`config.mk`:
```
export PLATFORM = asap7
export DESIGN_NAME = pixel_frame_streamer
export DESIGN_NICKNAME = d
export VERILOG_FILES = /design/src/rtl/pixel_frame_streamer.sv
export SDC_FILE = /design/constraint.sdc
export NUM_CORES = 1
export LEC_CHECK = 0
export BUFFER_PORTS_ARGS = -buffer_cell BUFx2_ASAP7_75t_R
export CAP_MARGIN = 30
export CORE_UTILIZATION = 55
export CORNER = BC
export DETAILED_ROUTE_END_ITERATION = 12
export GPL_ROUTABILITY_DRIVEN = 0
export PLACE_DENSITY = 0.81
export SETUP_SLACK_MARGIN = 20.0
export SKIP_LAST_GASP = 1
export SYNTH_ARGS = -nofsm -noshare
export SYNTH_HDL_FRONTEND = slang
export SYNTH_SLANG_ARGS = --single-unit
```
`constraint.sdc`:
```
# times in ps, capacitances in fF
create_clock -name i_clk -period 265 [get_ports i_clk]
set_input_delay 0 -clock i_clk [delete_from_list [all_inputs] [get_ports i_clk]]
set_output_delay 0 -clock i_clk [all_outputs]
set_load 2 [all_outputs]
```
`src/rtl/pixel_frame_streamer.sv`:
```
// Streams a WIDTH x HEIGHT frame from a synchronous frame memory into a valid/ready sink.
// A 2-entry skid FIFO plus a credit check on read issue keeps 1 pixel/cycle without overflow.
module pixel_frame_streamer #(
    parameter int WIDTH  = 640,
    parameter int HEIGHT = 480,
    parameter int ADDR_W = 19
) (
    input  logic              i_clk,
    input  logic              i_rst_n,
    input  logic              i_start,
    input  logic              i_ready,
    output logic              o_mem_ren,
    output logic [ADDR_W-1:0] o_mem_addr,
    input  logic [7:0]        i_mem_pixel,
    input  logic [15:0]       i_mem_depth,
    output logic [7:0]        o_pixel,
    output logic [15:0]       o_depth,
    output logic              o_valid,
    output logic              o_frame_start,
    output logic              o_busy,
    output logic              o_done
);

    localparam logic [1:0] S_IDLE  = 2'd0;
    localparam logic [1:0] S_RUN   = 2'd1;
    localparam logic [1:0] S_DRAIN = 2'd2;
    localparam logic [1:0] S_DONE  = 2'd3;

    localparam logic [ADDR_W-1:0] LAST_ADDR = ADDR_W'(WIDTH * HEIGHT - 1);

    logic [1:0]        state_q, state_d;
    logic [ADDR_W-1:0] rd_cnt_q, rd_cnt_d;
    logic [ADDR_W-1:0] addr_q;
    logic              inflight_q;
    logic              inflight_first_q;
    logic [1:0]        count_q, count_d;
    logic              rd_ptr_q, wr_ptr_q;
    logic [7:0]        pix_q [2];
    logic [15:0]       dep_q [2];
    logic [1:0]        fs_q;

    logic xfer;
    logic push;
    logic credit_ok;
    logic issue;

    assign o_valid = (count_q != 2'd0);
    assign xfer    = o_valid && i_ready;
    assign push    = inflight_q;

    // entries + in_flight - xfer <= 1, rearranged to avoid underflow
    assign credit_ok = ({1'b0, count_q} + {2'b00, inflight_q}) <= (3'd1 + {2'b00, xfer});
    assign issue     = (state_q == S_RUN) && credit_ok;

    assign o_mem_ren  = issue;
    assign o_mem_addr = issue ? rd_cnt_q : addr_q;

    assign count_d = count_q + {1'b0, push} - {1'b0, xfer};

    assign o_pixel       = pix_q[rd_ptr_q];
    assign o_depth       = dep_q[rd_ptr_q];
    assign o_frame_start = o_valid && fs_q[rd_ptr_q];
    assign o_busy        = (state_q != S_IDLE);
    assign o_done        = (state_q == S_DONE);

    always_comb begin
        state_d  = state_q;
        rd_cnt_d = rd_cnt_q;
        case (state_q)
            S_IDLE: begin
                if (i_start) begin
                    state_d  = S_RUN;
                    rd_cnt_d = '0;
                end
            end
            S_RUN: begin
                if (issue) begin
                    if (rd_cnt_q == LAST_ADDR) state_d = S_DRAIN;
                    else                       rd_cnt_d = rd_cnt_q + ADDR_W'(1);
                end
            end
            S_DRAIN: begin
                // Look ahead at next occupancy so DONE lands right after the last transfer
                if ((count_d == 2'd0) && !inflight_q) state_d = S_DONE;
            end
            S_DONE:  state_d = S_IDLE;
            default: state_d = S_IDLE;
        endcase
    end

    always_ff @(posedge i_clk or negedge i_rst_n) begin
        if (!i_rst_n) begin
            state_q          <= S_IDLE;
            rd_cnt_q         <= '0;
            addr_q           <= '0;
            inflight_q       <= 1'b0;
            inflight_first_q <= 1'b0;
            count_q          <= 2'd0;
            rd_ptr_q         <= 1'b0;
            wr_ptr_q         <= 1'b0;
        end else begin
            state_q          <= state_d;
            rd_cnt_q         <= rd_cnt_d;
            inflight_q       <= issue;
            inflight_first_q <= issue && (rd_cnt_q == '0);
            count_q          <= count_d;
            if (issue) addr_q   <= rd_cnt_q;
            if (push)  wr_ptr_q <= ~wr_ptr_q;
            if (xfer)  rd_ptr_q <= ~rd_ptr_q;
        end
    end

    for (genvar gi = 0; gi < 2; gi++) begin : g_fifo
        always_ff @(posedge i_clk or negedge i_rst_n) begin
            if (!i_rst_n) begin
                pix_q[gi] <= 8'd0;
                dep_q[gi] <= 16'd0;
                fs_q[gi]  <= 1'b0;
            end else if (push && (wr_ptr_q == 1'(gi))) begin
                pix_q[gi] <= i_mem_pixel;
                dep_q[gi] <= i_mem_depth;
                fs_q[gi]  <= inflight_first_q;
            end
        end
    end

endmodule
```
# After elaboration in Yosys (flattened, before gate mapping)

Cells that the tools add are included.

Bits in registers: 96
Bits in latches: 0
RAM bits: 0
Memory bits (read-only): 0
Output and inout bits: 48
Word-level logic and storage cells: 68
Memories: 0

$add $sub $neg: 5
Multiply operators: 0
Div/mod/pow operators: 0
Magnitude comparators: 3
Equality and inequality tests: 9
Shift operators: 0
Mux-type cells: 18
Bitwise operators: 3
Reductions and logical operators: 16

Operator list:

| cell                                                                         | count |
|---|---|
| 19-bit 2-to-1 mux                                                            | 4 |
| 16-bit 2-to-1 mux                                                            | 3 |
| 19-bit one-hot mux with 2 select lines                                       | 1 |
| 8-bit 2-to-1 mux                                                             | 3 |
| 19-bit by 1-bit adder with 19-bit output, second input constant              | 1 |
| 19-bit == test, second input constant                                        | 1 |
| 19-bit zero test                                                             | 1 |
| 2-bit 2-to-1 mux                                                             | 4 |
| 2-bit inequality test, second input constant                                 | 4 |
| 2-bit one-hot mux with 4 select lines                                        | 1 |
| 4-bit AND reduction                                                          | 2 |
| 1-bit logical AND                                                            | 7 |
| 2-bit nonzero test                                                           | 3 |
| 2-bit == test, second input constant                                         | 2 |
| 2-bit zero test                                                              | 2 |
| 2-bit by 1-bit adder with 3-bit output                                       | 1 |
| 3-bit by 2-bit <= comparator with 1-bit output                               | 1 |
| 1-bit by 1-bit adder with 2-bit output, first input constant                 | 1 |
| 2-bit by 1-bit adder with 2-bit output                                       | 1 |
| 2-bit by 1-bit == test with 1-bit output, second input constant              | 1 |
| 2-bit >= comparator, second input constant                                   | 1 |
| 1-bit by 2-bit less-than comparator with 1-bit output, second input constant | 1 |
| 1-bit 2-to-1 mux                                                             | 2 |
| 2-bit by 1-bit inequality test with 1-bit output, second input constant      | 1 |
| other kinds (4)                                                              | 5 |

# Depth between registers and ports, before layout

Gate-level depths: netlist of run 1.

Depth after elaboration: 7
Mapped depth: 8
Depth with buffers taken out: 7

# Worst setup path before layout of run 1

OpenSTA, ideal clock, no wires.

Path kind: reg-to-reg
Start: register rd_cnt_q[0]
End: register rd_cnt_q[8]
Setup time: 15.5 ps
Arrival time: 210.9 ps
Required time: 249.5 ps
Path slack: 38.6 ps
Stages on the path, launching flop included: 9
Buffers on the path: 3
Clock period less this slack: 226.4 ps
Path through: DFFASRHQNx1 > BUFx6f > OR5x1 > BUFx3 > OR3x2 > OA211x2 > BUFx6f > OA22x2 > OAI22x1

Word-level cells in the longest chain between the ends: 4

Ends and longest elaborated chain:

| element                                  | RTL line | text |
|---|---|---|
| from (decl)                              | 32       | `logic [ADDR_W-1:0] rd_cnt_q, rd_cnt_d;` |
| from (signal assigned)                   | 103      | `rd_cnt_q <= rd_cnt_d;` |
| 19-bit by 1-bit adder with 19-bit output | 79       | `else rd_cnt_d = rd_cnt_q + ADDR_W'(1);` |
| 19-bit 2-to-1 mux                        | 78       | `if (rd_cnt_q == LAST_ADDR) state_d = S_DRAIN;` |
| 19-bit 2-to-1 mux                        | 77       | `if (issue) begin` |
| 19-bit one-hot mux with 2 select lines   | 69       | `case (state_q)` |

Parallel ways exist; a longest one is shown, timed or not. The select of a mux whose other input is x is not followed.
A chain may end at the register's enable or synchronous reset.

# Worst setup path after layout of run 1

Start: register count_q[0]
End: output o_mem_addr[10]

Word-level cells in the longest chain between the ends: 6

Ends and longest elaborated chain:

| element                                            | RTL line | text |
|---|---|---|
| from (decl)                                        | 36       | `logic [1:0] count_q, count_d;` |
| from (signal assigned)                             | 106      | `count_q <= count_d;` |
| 2-bit nonzero test                                 | 47       | `assign o_valid = (count_q != 2'd0);` |
| 1-bit logical AND                                  | 48       | `assign xfer = o_valid && i_ready;` |
| 1-bit by 1-bit adder with 2-bit output             | 52       | `assign credit_ok = ({1'b0, count_q} + {2'b00, inflight_q}) <= (3'd1 + {2'b00, xfer});` |
| 3-bit by 2-bit <= comparator with 1-bit output (*) | 52       |  |
| 1-bit logical AND (*)                              | 53       | `assign issue = (state_q == S_RUN) && credit_ok;` |
| 19-bit 2-to-1 mux (*)                              | n/a      |  |
| to (decl)                                          | 13       | `output logic [ADDR_W-1:0] o_mem_addr,` |

Mark *: on every way between the ends. The rest lies on a longest branch, timed or not.

==> results of run 1 <==
## flip-flops by register name (all words and copies together) (netlist names), 2 cells and up
register  flops
fs_q          2
addr_q       19
count_q       2
dep_q        32
rd_cnt_q     19
pix_q        16
state_q       2
## final timing paths
kind	startpoint	depth (start not counted)	to
max	count_q[0]	7	o_mem_addr[10]
min	i_mem_depth[13]	5	dep_q[29]
max reg2reg	rd_cnt_q[3]	5	rd_cnt_q[7]
min reg2reg	addr_q[0]	1	addr_q[0]
max in group asynchronous	i_rst_n	5	dep_q[8]
min in group asynchronous	i_rst_n	5	pix_q[0]
## metrics by stage
step                hold WS (ps)  worst slack, ps
global placement            16.0             27.8
floorplan                  -16.9             38.6
detailed placement          16.2             25.7
CTS                        0.442             20.8
global route               0.638             18.2
finish                      2.41             26.5
## placed cells by master (no fill, tap or decap), drive strengths merged, types with 4 or more instances in the layout
| cell type | n |
|---|---|
| AOI21 | 20 |
| DFFASRHQN | 96 |
| AND3 | 20 |
| NAND2 | 45 |
| NOR2 | 52 |
| AO32 | 4 |
| AO21 | 57 |
| AND4 | 8 |
| TIEHI | 96 |
| AOI22 | 4 |
| OAI21 | 9 |
| OR4 | 5 |
| BUF | 248 |
| OR2 | 7 |
| INV | 43 |
| OA21 | 43 |
| AND2 | 6 |
| OR3 | 10 |
## cells by family after synthesis
group / count (synthesis) / synth area share
flip-flops: 96 / 0.504
buffers and inverters: 77 / 0.0647
AND/OR/NAND/NOR: 160 / 0.202
XOR/XNOR: 5 / 0.0111
adder cells (fa/ha/maj): 1 / 0.00283
AO/OA/AOI/OAI: 147 / 0.214
other: 1 / 0.000606
## tightest hold or removal path, delay by kind of cell
family / cells / cell delay (ps)
buffers and inverters: 4 / 49
AO/OA/AOI/OAI: 1 / 16
## power by group through the flow
stage / clock network [W] / registers, W / logic, W
after floorplan: 0 / 0.00109 / 0.00146
after global placement: 0 / 0.00114 / 0.00178
after detailed placement: 0 / 0.00114 / 0.00180
after CTS: 0.000315 / 0.00112 / 0.00195
after global routing: 0.000331 / 0.00114 / 0.00208
final: 0.000312 / 0.00113 / 0.00200
## what timing repair did
action / in CTS / in global routing
resized for setup: 0 / 2
cloned: 0 / 0
pin swaps: 0 / 1
setup buffers: 2 / 6
endpoints found under the setup margin: 2 / 16
hold endpoints to repair: 87 / 0
hold buffers: 130 / 0
## layer usage
| metal | vias up | part of all wire | track usage |
|---|---|---|---|
| M1 | 2135 | - | - |
| M2 | 3054 | 0.32 | 0.232 |
| M3 | 442 | 0.55 | 0.251 |
| M4 | 69 | 0.10 | 0.0191 |
| M5 | 0 | 0.030 | 0.0332 |
| M6 | 0 | 0 | 0 |
| M7 | - | 0 | 0 |
## cell type report
cell class / count / area (µm²)
clock buffer: 12 / 1.30
clock inverter: 4 / 0.321
fill: 587 / 33.8
inverter: 39 / 1.71
multi-input combinational: 313 / 31.1
sequential: 96 / 36.4
tap: 84 / 2.45
tie: 96 / 4.20
timing repair buffer: 236 / 17.9
## synthesized netlist by cell type, types with 2 or more instances
cell type    count  area [µm²]
AND2x2           6       0.525
AND3x1          20        1.75
AND4x1           8       0.816
AND5x1           2       0.233
AO21x1          57        4.99
AO32x1           4       0.467
AOI211x1         2       0.350
AOI21x1         20        2.33
AOI22x1          4       0.583
BUFx2           33        2.41
BUFx3            3       0.262
BUFx6f           2       0.292
DFFASRHQNx1     96        36.4
INVx1           39        1.71
NAND2x1         45        3.94
NOR2x1          52        4.55
NOR3x1           3       0.481
OA211x2          3       0.350
OA21x2          43        4.39
OAI21x1          9        1.05
OR2x2            7       0.612
OR3x1            9       0.787
OR4x1            5       0.510
XNOR2x2          3       0.481
XOR2x2           2       0.321
==> impl_metrics.ini, run 1 <==
[logic_synthesis]
synthCells = 487
synth_flop_cell = DFFASRHQNx1
async_reset_ff_frac = 1.00
synthesis.area_um2 = 72.1
synth_cell_types = 35
ys_ff_latch = 96
yosysSeqAreaShare = 0.504
synth_warnings = 1
syn_area_per_cell_um2 = 0.148

[power_and_ir_drop]
p_total_w = 0.00344
leakage_nw = 45.0
p_clk_frac = 0.091
intPower_w = 0.00203
switching_share = 0.410
pwr-share-comb = 0.582
p_seq_frac = 0.328
p_per_area_nw_per_um2 = 36000
switchingPower_w = 0.00141
irDropWorstVdd_v = 0.0113

[detailed_routing]
drt-vias-per-instance = 6.48
drt-total-wl_um = 1610
route.detailed.drc = 0
routed-wl-m3_um = 881
wl_per_cell_um = 1.83
wl_m4_um = 166
firstDrtPassIters = 4
wl_m2_um = 510
vias = 5700
ant_nets = 0
drt_iter0_drc = 112

[worst_setup_path]
slowest_delay_ps = 59
required_ps = 265
path_max_fanout = 14
regToRegSetupSlack_ps = 31
critical_path_class = flop to primary output
crit_chain = AO21x1 -> OA21x2 -> NAND2x1 -> BUFx3 -> NAND2x1 -> OA21x2 -> BUFx2
end_kind = primary output
cp.arrival_ps = 239
path_buf_inv = 2
worst_setup_path_start_kind = flop
cp_slowest_cell = DFFASRHQNx1
path_delay_family = compound AO/OA/AOI/OAI gates

[global_route]
grt_max_degree = 45
track_usage = 0.110
grt-ovfl-total = 0
grt_pass1_wl_um = 2570
grt_pass1_vias = 5419

[timing]
slew_headroom = 0.659
tns_ps = 0
grt_setup_unrepaired = false
worst_pin_slew_ps = 109
finalSetupViolCount = 0
period_share = 0.900
fin_skew_ps = 3.42
drv_slew = 0
min_period_ps = 239
hold_viol = 0
clock.fmax_ghz = 4.19

[clocking]
cts_buffers = 9
cts.sinks = 96
cts_tree = built
cts_buffer_depth = 2
cts-root-buf = BUFx4
clk_latency_ps = 49
path_clk_slew_ps = 20
htreeDepth = 3

[die]
die_h_um = 13.5
core_um2 = 129
floorplan.rows = 42
pin_count = 76
dieArea_um2 = 181
initial_utilization = 0.558
dieWidth_um = 13.5

[final_layout]
drive_gt1_frac = 0.403
layout.nets = 820
diodes = 0
synthToLayoutAreaGrowth_pct = 32.3
finalNonFillerCells = 880
final_util = 0.739
final_area_um2 = 95.4

[outcome]
outcome = finished clean

[placed_design]
dp_hpwl_um = 988
placed_area_um2 = 83.6
port-buffer-count = 75
dp_cells = 726

[min_path]
hp-class = input pin to flop

[flow_run]
drv_cap = 0
Power figures use the tool's default switching activity.
==> inputs of run 2 (changes only) <==
--- a/config.mk
+++ b/config.mk
@@ -9,6 +9,7 @@
 export CAP_MARGIN = 30
 export CORE_UTILIZATION = 55
 export CORNER = BC
+export CTS_BUF_LIST = BUFx8_ASAP7_75t_R
 export DETAILED_ROUTE_END_ITERATION = 12
 export GPL_ROUTABILITY_DRIVEN = 0
 export PLACE_DENSITY = 0.81
==> impl_metrics.ini, run 2 (synthesized netlist as in run 1, its figures left out) <==
[outcome]
outcome = finished clean

[timing]
min_period_ps = 241
period_share = 0.908
tns_ps = 0
finalSetupViolCount = 0
clock.fmax_ghz = 4.16
hold_viol = 0
fin_skew_ps = 2.83
drv_slew = 0
worst_pin_slew_ps = 110
slew_headroom = 0.657
grt_setup_unrepaired = false

[global_route]
grt_pass1_vias = 5364
track_usage = 0.105
grt-ovfl-total = 0
grt_pass1_wl_um = 2480
grt_max_degree = 45

[die]
dieArea_um2 = 181
pin_count = 76
dieWidth_um = 13.5
floorplan.rows = 42
core_um2 = 129
die_h_um = 13.5
initial_utilization = 0.558

[clocking]
cts_buffer_depth = 2
clk_latency_ps = 42
cts-root-buf = BUFx8
cts.sinks = 96
htreeDepth = 3
path_clk_slew_ps = 15
cts_tree = built
cts_buffers = 9

[placed_design]
port-buffer-count = 75
dp_hpwl_um = 988

[min_path]
hp-class = input pin to asynchronous set/reset pin

[worst_setup_path]
end_kind = flop
critical_path_class = flop to flop
slowest_delay_ps = 51
worst_setup_path_start_kind = flop
cp_slowest_cell = DFFASRHQNx1
path_delay_family = compound AO/OA/AOI/OAI gates
crit_chain = OR5x2 -> NOR3x1 -> AO211x2 -> BUFx3 -> AO21x1 -> OA21x2
path_buf_inv = 1
required_ps = 293
path_max_fanout = 14
cp.arrival_ps = 268

[final_layout]
final_util = 0.724
max_flop_register = dep_q
layout_common_cells = BUFx2 (180), DFFASRHQNx1 (96), TIEHIx1 (96)
drive_gt1_frac = 0.377
final_common_cell = BUFx2
largest_reg_flops = 32
diodes = 0
largestRegisters = dep_q (32), addr_q (19), rd_cnt_q (19)
layout.nets = 790
synthToLayoutAreaGrowth_pct = 29.7
nFillCells = 594

[flow_run]
drv_cap = 0

[detailed_routing]
wl_per_cell_um = 1.75
routed-wl-m3_um = 812
drt-vias-per-instance = 6.43
drt_iter0_drc = 122
route.detailed.drc = 0
drt-total-wl_um = 1490
ant_nets = 0
wl_m4_um = 152
firstDrtPassIters = 4
vias = 5464
wl_m2_um = 489

[power_and_ir_drop]
pwr-share-comb = 0.568
intPower_w = 0.00205
p_clk_frac = 0.104
switchingPower_w = 0.00140
p_seq_frac = 0.329
switching_share = 0.405
p_per_area_nw_per_um2 = 36900
leakage_nw = 43.8
irDropWorstVdd_v = 0.0122
## run 2: cell count changes in the layout (fill, tap and decap cells not counted)
| cell | change |
|---|---|
| BUFx2 | -27 |
| BUFx4 | -9 |
| BUFx8 | +9 |
| BUFx3 | -5 |
| INVx1 | +2 |
| BUFx12 | -1 |
| INVx2 | +1 |
## run 2: worst paths after layout
path | start | end | slack (ps) | cells after the start
max | rd_cnt_q[3] | rd_cnt_q[13] | 24 | 6
min | i_rst_n | rd_cnt_q[8] | 0.5 | 4
max reg2reg | rd_cnt_q[3] | rd_cnt_q[13] | 24 | 6
min reg2reg | addr_q[0] | addr_q[0] | 38 | 1
max in group asynchronous | i_rst_n | dep_q[25] | 224 | 4
min in group i_clk | i_mem_depth[15] | dep_q[31] | 7 | 5
## run 2: power by group through the flow
stage               Clock (W)  Combinational, W  Sequential (W)
floorplan                   0           0.00146         0.00109
global placement            0           0.00178         0.00114
detailed placement          0           0.00180         0.00114
CTS                  0.000361           0.00193         0.00113
global route         0.000376           0.00204         0.00115
finish               0.000358           0.00196         0.00113
## run 2: what timing repair did
item	4_1_cts	5_1_grt
setup buffers	0	3
endpoints found under the setup margin	0	7
gates resized for setup	0	2
hold buffers	105	0
hold endpoints to repair	82	0
## run 2: area by class of cell
class                      count  area, µm²  share of cell area
tap                           84       2.45              0.0262
multi-input combinational    313       31.1               0.332
timing repair buffer         206       15.7               0.168
inverter                      39       1.71              0.0182
sequential                    96       36.4               0.389
tie                           96       4.20              0.0449
clock inverter                 7      0.467             0.00499
clock buffer                   9       1.57              0.0168
## run 2: tightest hold or removal path, cell delays in order
cell and delay (ps):
BUFx2 10, BUFx2 11, BUFx2 16, BUFx6f 22
## run 2: metrics by stage
step | cell area [µm²] | hold slack, ps | total power [W] | std cells | worst slack, ps
final | 93.6 | 0.522 | 0.00345 | 850 | 24.4
after detailed placement | 83.6 | 16.2 | 0.00294 | 726 | 25.7
after floorplan | 76.3 | -16.9 | 0.00255 | 582 | 38.6
after CTS | 93.3 | 3.33 | 0.00343 | 847 | 22.3
after global placement | 83.6 | 16.0 | 0.00292 | 726 | 27.8
after global routing | 93.6 | 3.52 | 0.00357 | 850 | 21.0
## run 2: metal layers
| layer | vias to the layer above | GRT usage | share of wire |
|---|---|---|---|
| M7 | - | 0 | 0 |
| M6 | 0 | 0 | 0 |
| M5 | 2 | 0.0302 | 0.025 |
| M4 | 56 | 0.0182 | 0.10 |
| M3 | 402 | 0.237 | 0.54 |
| M2 | 2929 | 0.225 | 0.33 |
| M1 | 2075 | - | - |
==> inputs of run 3 (changes only) <==
--- a/config.mk
+++ b/config.mk
@@ -5,13 +5,14 @@
 export SDC_FILE = /design/constraint.sdc
 export NUM_CORES = 1
 export LEC_CHECK = 0
+export ABC_AREA = 1
 export BUFFER_PORTS_ARGS = -buffer_cell BUFx2_ASAP7_75t_R
 export CAP_MARGIN = 30
 export CORE_UTILIZATION = 55
 export CORNER = BC
 export CTS_BUF_LIST = BUFx8_ASAP7_75t_R
 export DETAILED_ROUTE_END_ITERATION = 12
-export GPL_ROUTABILITY_DRIVEN = 0
+export GPL_ROUTABILITY_DRIVEN = 1
 export PLACE_DENSITY = 0.81
 export SETUP_SLACK_MARGIN = 20.0
 export SKIP_LAST_GASP = 1
==> impl_metrics.ini, run 3 <==
[clocking]
cts_buffer_depth = 2
htreeDepth = 3
path_clk_slew_ps = 14
cts_tree = built
cts.sinks = 96
cts-root-buf = BUFx8
clk_latency_ps = 43
cts_buffers = 9

[min_path]
hp-class = input pin to asynchronous set/reset pin

[final_layout]
finalNonFillerCells = 878
final_util = 0.713
layout_common_cells = BUFx2 (176), DFFASRHQNx1 (96), TIEHIx1 (96)
max_flop_register = dep_q
largestRegisters = dep_q (32), addr_q (19), rd_cnt_q (19)
largest_reg_flops = 32
final_common_cell = BUFx2
layout.nets = 816
drive_gt1_frac = 0.367
synthToLayoutAreaGrowth_pct = 27.2
diodes = 0

[logic_synthesis]
synth.area.top_cells = DFFASRHQNx1 (48%), NOR2x1 (8.1%), NAND2x1 (6.6%)
synth_warnings = 1
synthCells = 516
synth_common_cells = DFFASRHQNx1 (96), NOR2x1 (71), NAND2x1 (58)
ys_ff_latch = 96
synth_top_area_share = 0.475
synth_flop_cell = DFFASRHQNx1
synth_most_common_cell = DFFASRHQNx1
synthesis.area_um2 = 76.6
yosysSeqAreaShare = 0.475
synth_cell_types = 31
async_reset_ff_frac = 1.00
synth_area_leader_cell = DFFASRHQNx1
syn_area_per_cell_um2 = 0.148

[power_and_ir_drop]
p_total_w = 0.00286
p_per_area_nw_per_um2 = 29300
leakage_nw = 48.0
irDropWorstVdd_v = 0.00970

[worst_setup_path]
required_ps = 265
slowest_delay_ps = 54
worst_setup_path_start_kind = flop
critical_path_class = flop to primary output
end_kind = primary output
cp_slowest_cell = DFFASRHQNx1
crit_path_frequent_cell = NAND2x1
path_max_fanout = 10
crit_chain = NAND2x1 -> OAI21x1 -> NAND2x2 -> NOR2x2 -> BUFx3 -> NAND2x1 -> OA21x2 -> BUFx2
cp.arrival_ps = 234

[placed_design]
place_congestion = 0.539
port-buffer-count = 75
dp_cells = 756
pre_cts_slack_ps = 40.4
dp_hpwl_um = 961

[timing]
hold_viol = 8
fin_skew_ps = 3.53
slew_headroom = 0.625
period_share = 0.882
setup_slack_ps = 31.2
clock.fmax_ghz = 4.28
tns_ps = 0
hold_ws_ps = -1.98
grt_setup_unrepaired = false
drv_slew = 0
min_period_ps = 234
worst_pin_slew_ps = 120
finalSetupViolCount = 0

[global_route]
grt_max_degree = 70
use_m4 = 0.0238
grt_pass1_vias = 5475
track_usage = 0.0986
grt-ovfl-total = 0
grt_util_m2 = 0.218
grt_pass1_wl_um = 2530
grt_use_m3 = 0.212
grt-busiest-layer = M2

[detailed_routing]
drt_iter0_drc = 128
vias = 5599
drt-vias-per-instance = 6.38
firstDrtPassIters = 3
wl_per_cell_um = 1.70
ant_nets = 0
route.detailed.drc = 0
drt-total-wl_um = 1490

[die]
dieArea_um2 = 190
floorplan.rows = 43
core_um2 = 137
die_h_um = 13.8
initial_utilization = 0.560
dieWidth_um = 13.8
pin_count = 76

[outcome]
outcome = finished, violations left
failed_checks = negative hold slack

[flow_run]
drv_cap = 0
==> run 3: cell count changes after synthesis, moves of 7 or more <==
| cell | delta |
|---|---|
| NAND2x2 | +8 |
| NAND2x1 | +13 |
| NOR2x1 | +19 |
| BUFx2 | -13 |
| OA21x2 | -15 |
| AND3x1 | -12 |
| OR3x1 | -9 |
| OR2x2 | -7 |
| AND2x2 | +24 |
| OAI21x1 | +33 |
| AOI21x1 | +10 |
==> run 3: path summary, 6_finish.rpt <==
check | cells after the start | slack, ps | endpoint | startpoint
max | 8 | 31 | o_mem_addr[0] | count_q[0]
max reg2reg | 8 | 35 | rd_cnt_q[12] | rd_cnt_q[0]
min reg2reg | 1 | 39 | fs_q[0] | inflight_first_q
min in group i_clk | 4 | 3 | count_q[0] | i_ready
max in group asynchronous | 4 | 227 | rd_cnt_q[14] | i_rst_n
min | 4 | -2 | dep_q[1] | i_rst_n
==> run 3: layer usage <==
metal,up-vias,routed length [µm],share of wire
M6,0,0,0
M3,336,799,0.54
M1,2113,-,-
M2,3105,510,0.34
M7,-,0,0
M4,45,139,0.093
M5,0,41,0.028
==> run 3: stage by stage <==
step	instance area, µm²	hold slack (ps)
5_1_grt	97.4	2.04
6_report	97.4	-1.98
2_1_floorplan	80.7	-16.9
4_1_cts	96.9	2.23
3_3_place_gp	87.4	14.9
3_5_place_dp	87.4	15.7
==> run 3: cells by family after synthesis <==
kind of cell | after synthesis | synth area share
simple gates | 191 | 0.237
compound gates | 155 | 0.211
other cells | 1 | 0.000571
buf+inv | 63 | 0.0543
xor+xnor | 9 | 0.0188
flops | 96 | 0.475
fa+ha+maj | 1 | 0.00267
==> run 3: critical path, delay by kind of cell (launching register included) <==
kind	cells	cell delay, ps
flip-flops	1	54
AND/OR/NAND/NOR	4	63
AO/OA/AOI/OAI	2	32
buffers and inverters	2	39
==> run 3: final cells by class <==
cell class	count	area, µm²
fill	641	39.3
multi-input combinational	356	36.1
tap	86	2.51
tie	96	4.20
timing repair buffer	190	14.4
clock inverter	7	0.394
inverter	38	1.81
clock buffer	9	1.57
sequential	96	36.4
==> run 3: power by group <==
| part | internal, W | switching [W] | leakage [nW] |
|---|---|---|---|
| combinational | 0.000747 | 0.000834 | 35.7 |
| clock | 0.000163 | 0.000188 | 1.58 |
| sequential | 0.000759 | 0.000165 | 10.8 |
| total | 0.00167 | 0.00119 | 48.0 |
==> run 3: repair_timing <==
item | 4_1_cts | 5_1_grt
gates cloned | 0 | 1
hold buffers | 101 | 0
setup endpoints to repair | 12 | 14
pin swaps | 0 | 2
hold endpoints to repair | 79 | 0
setup buffers | 2 | 2
gates resized for setup | 0 | 4
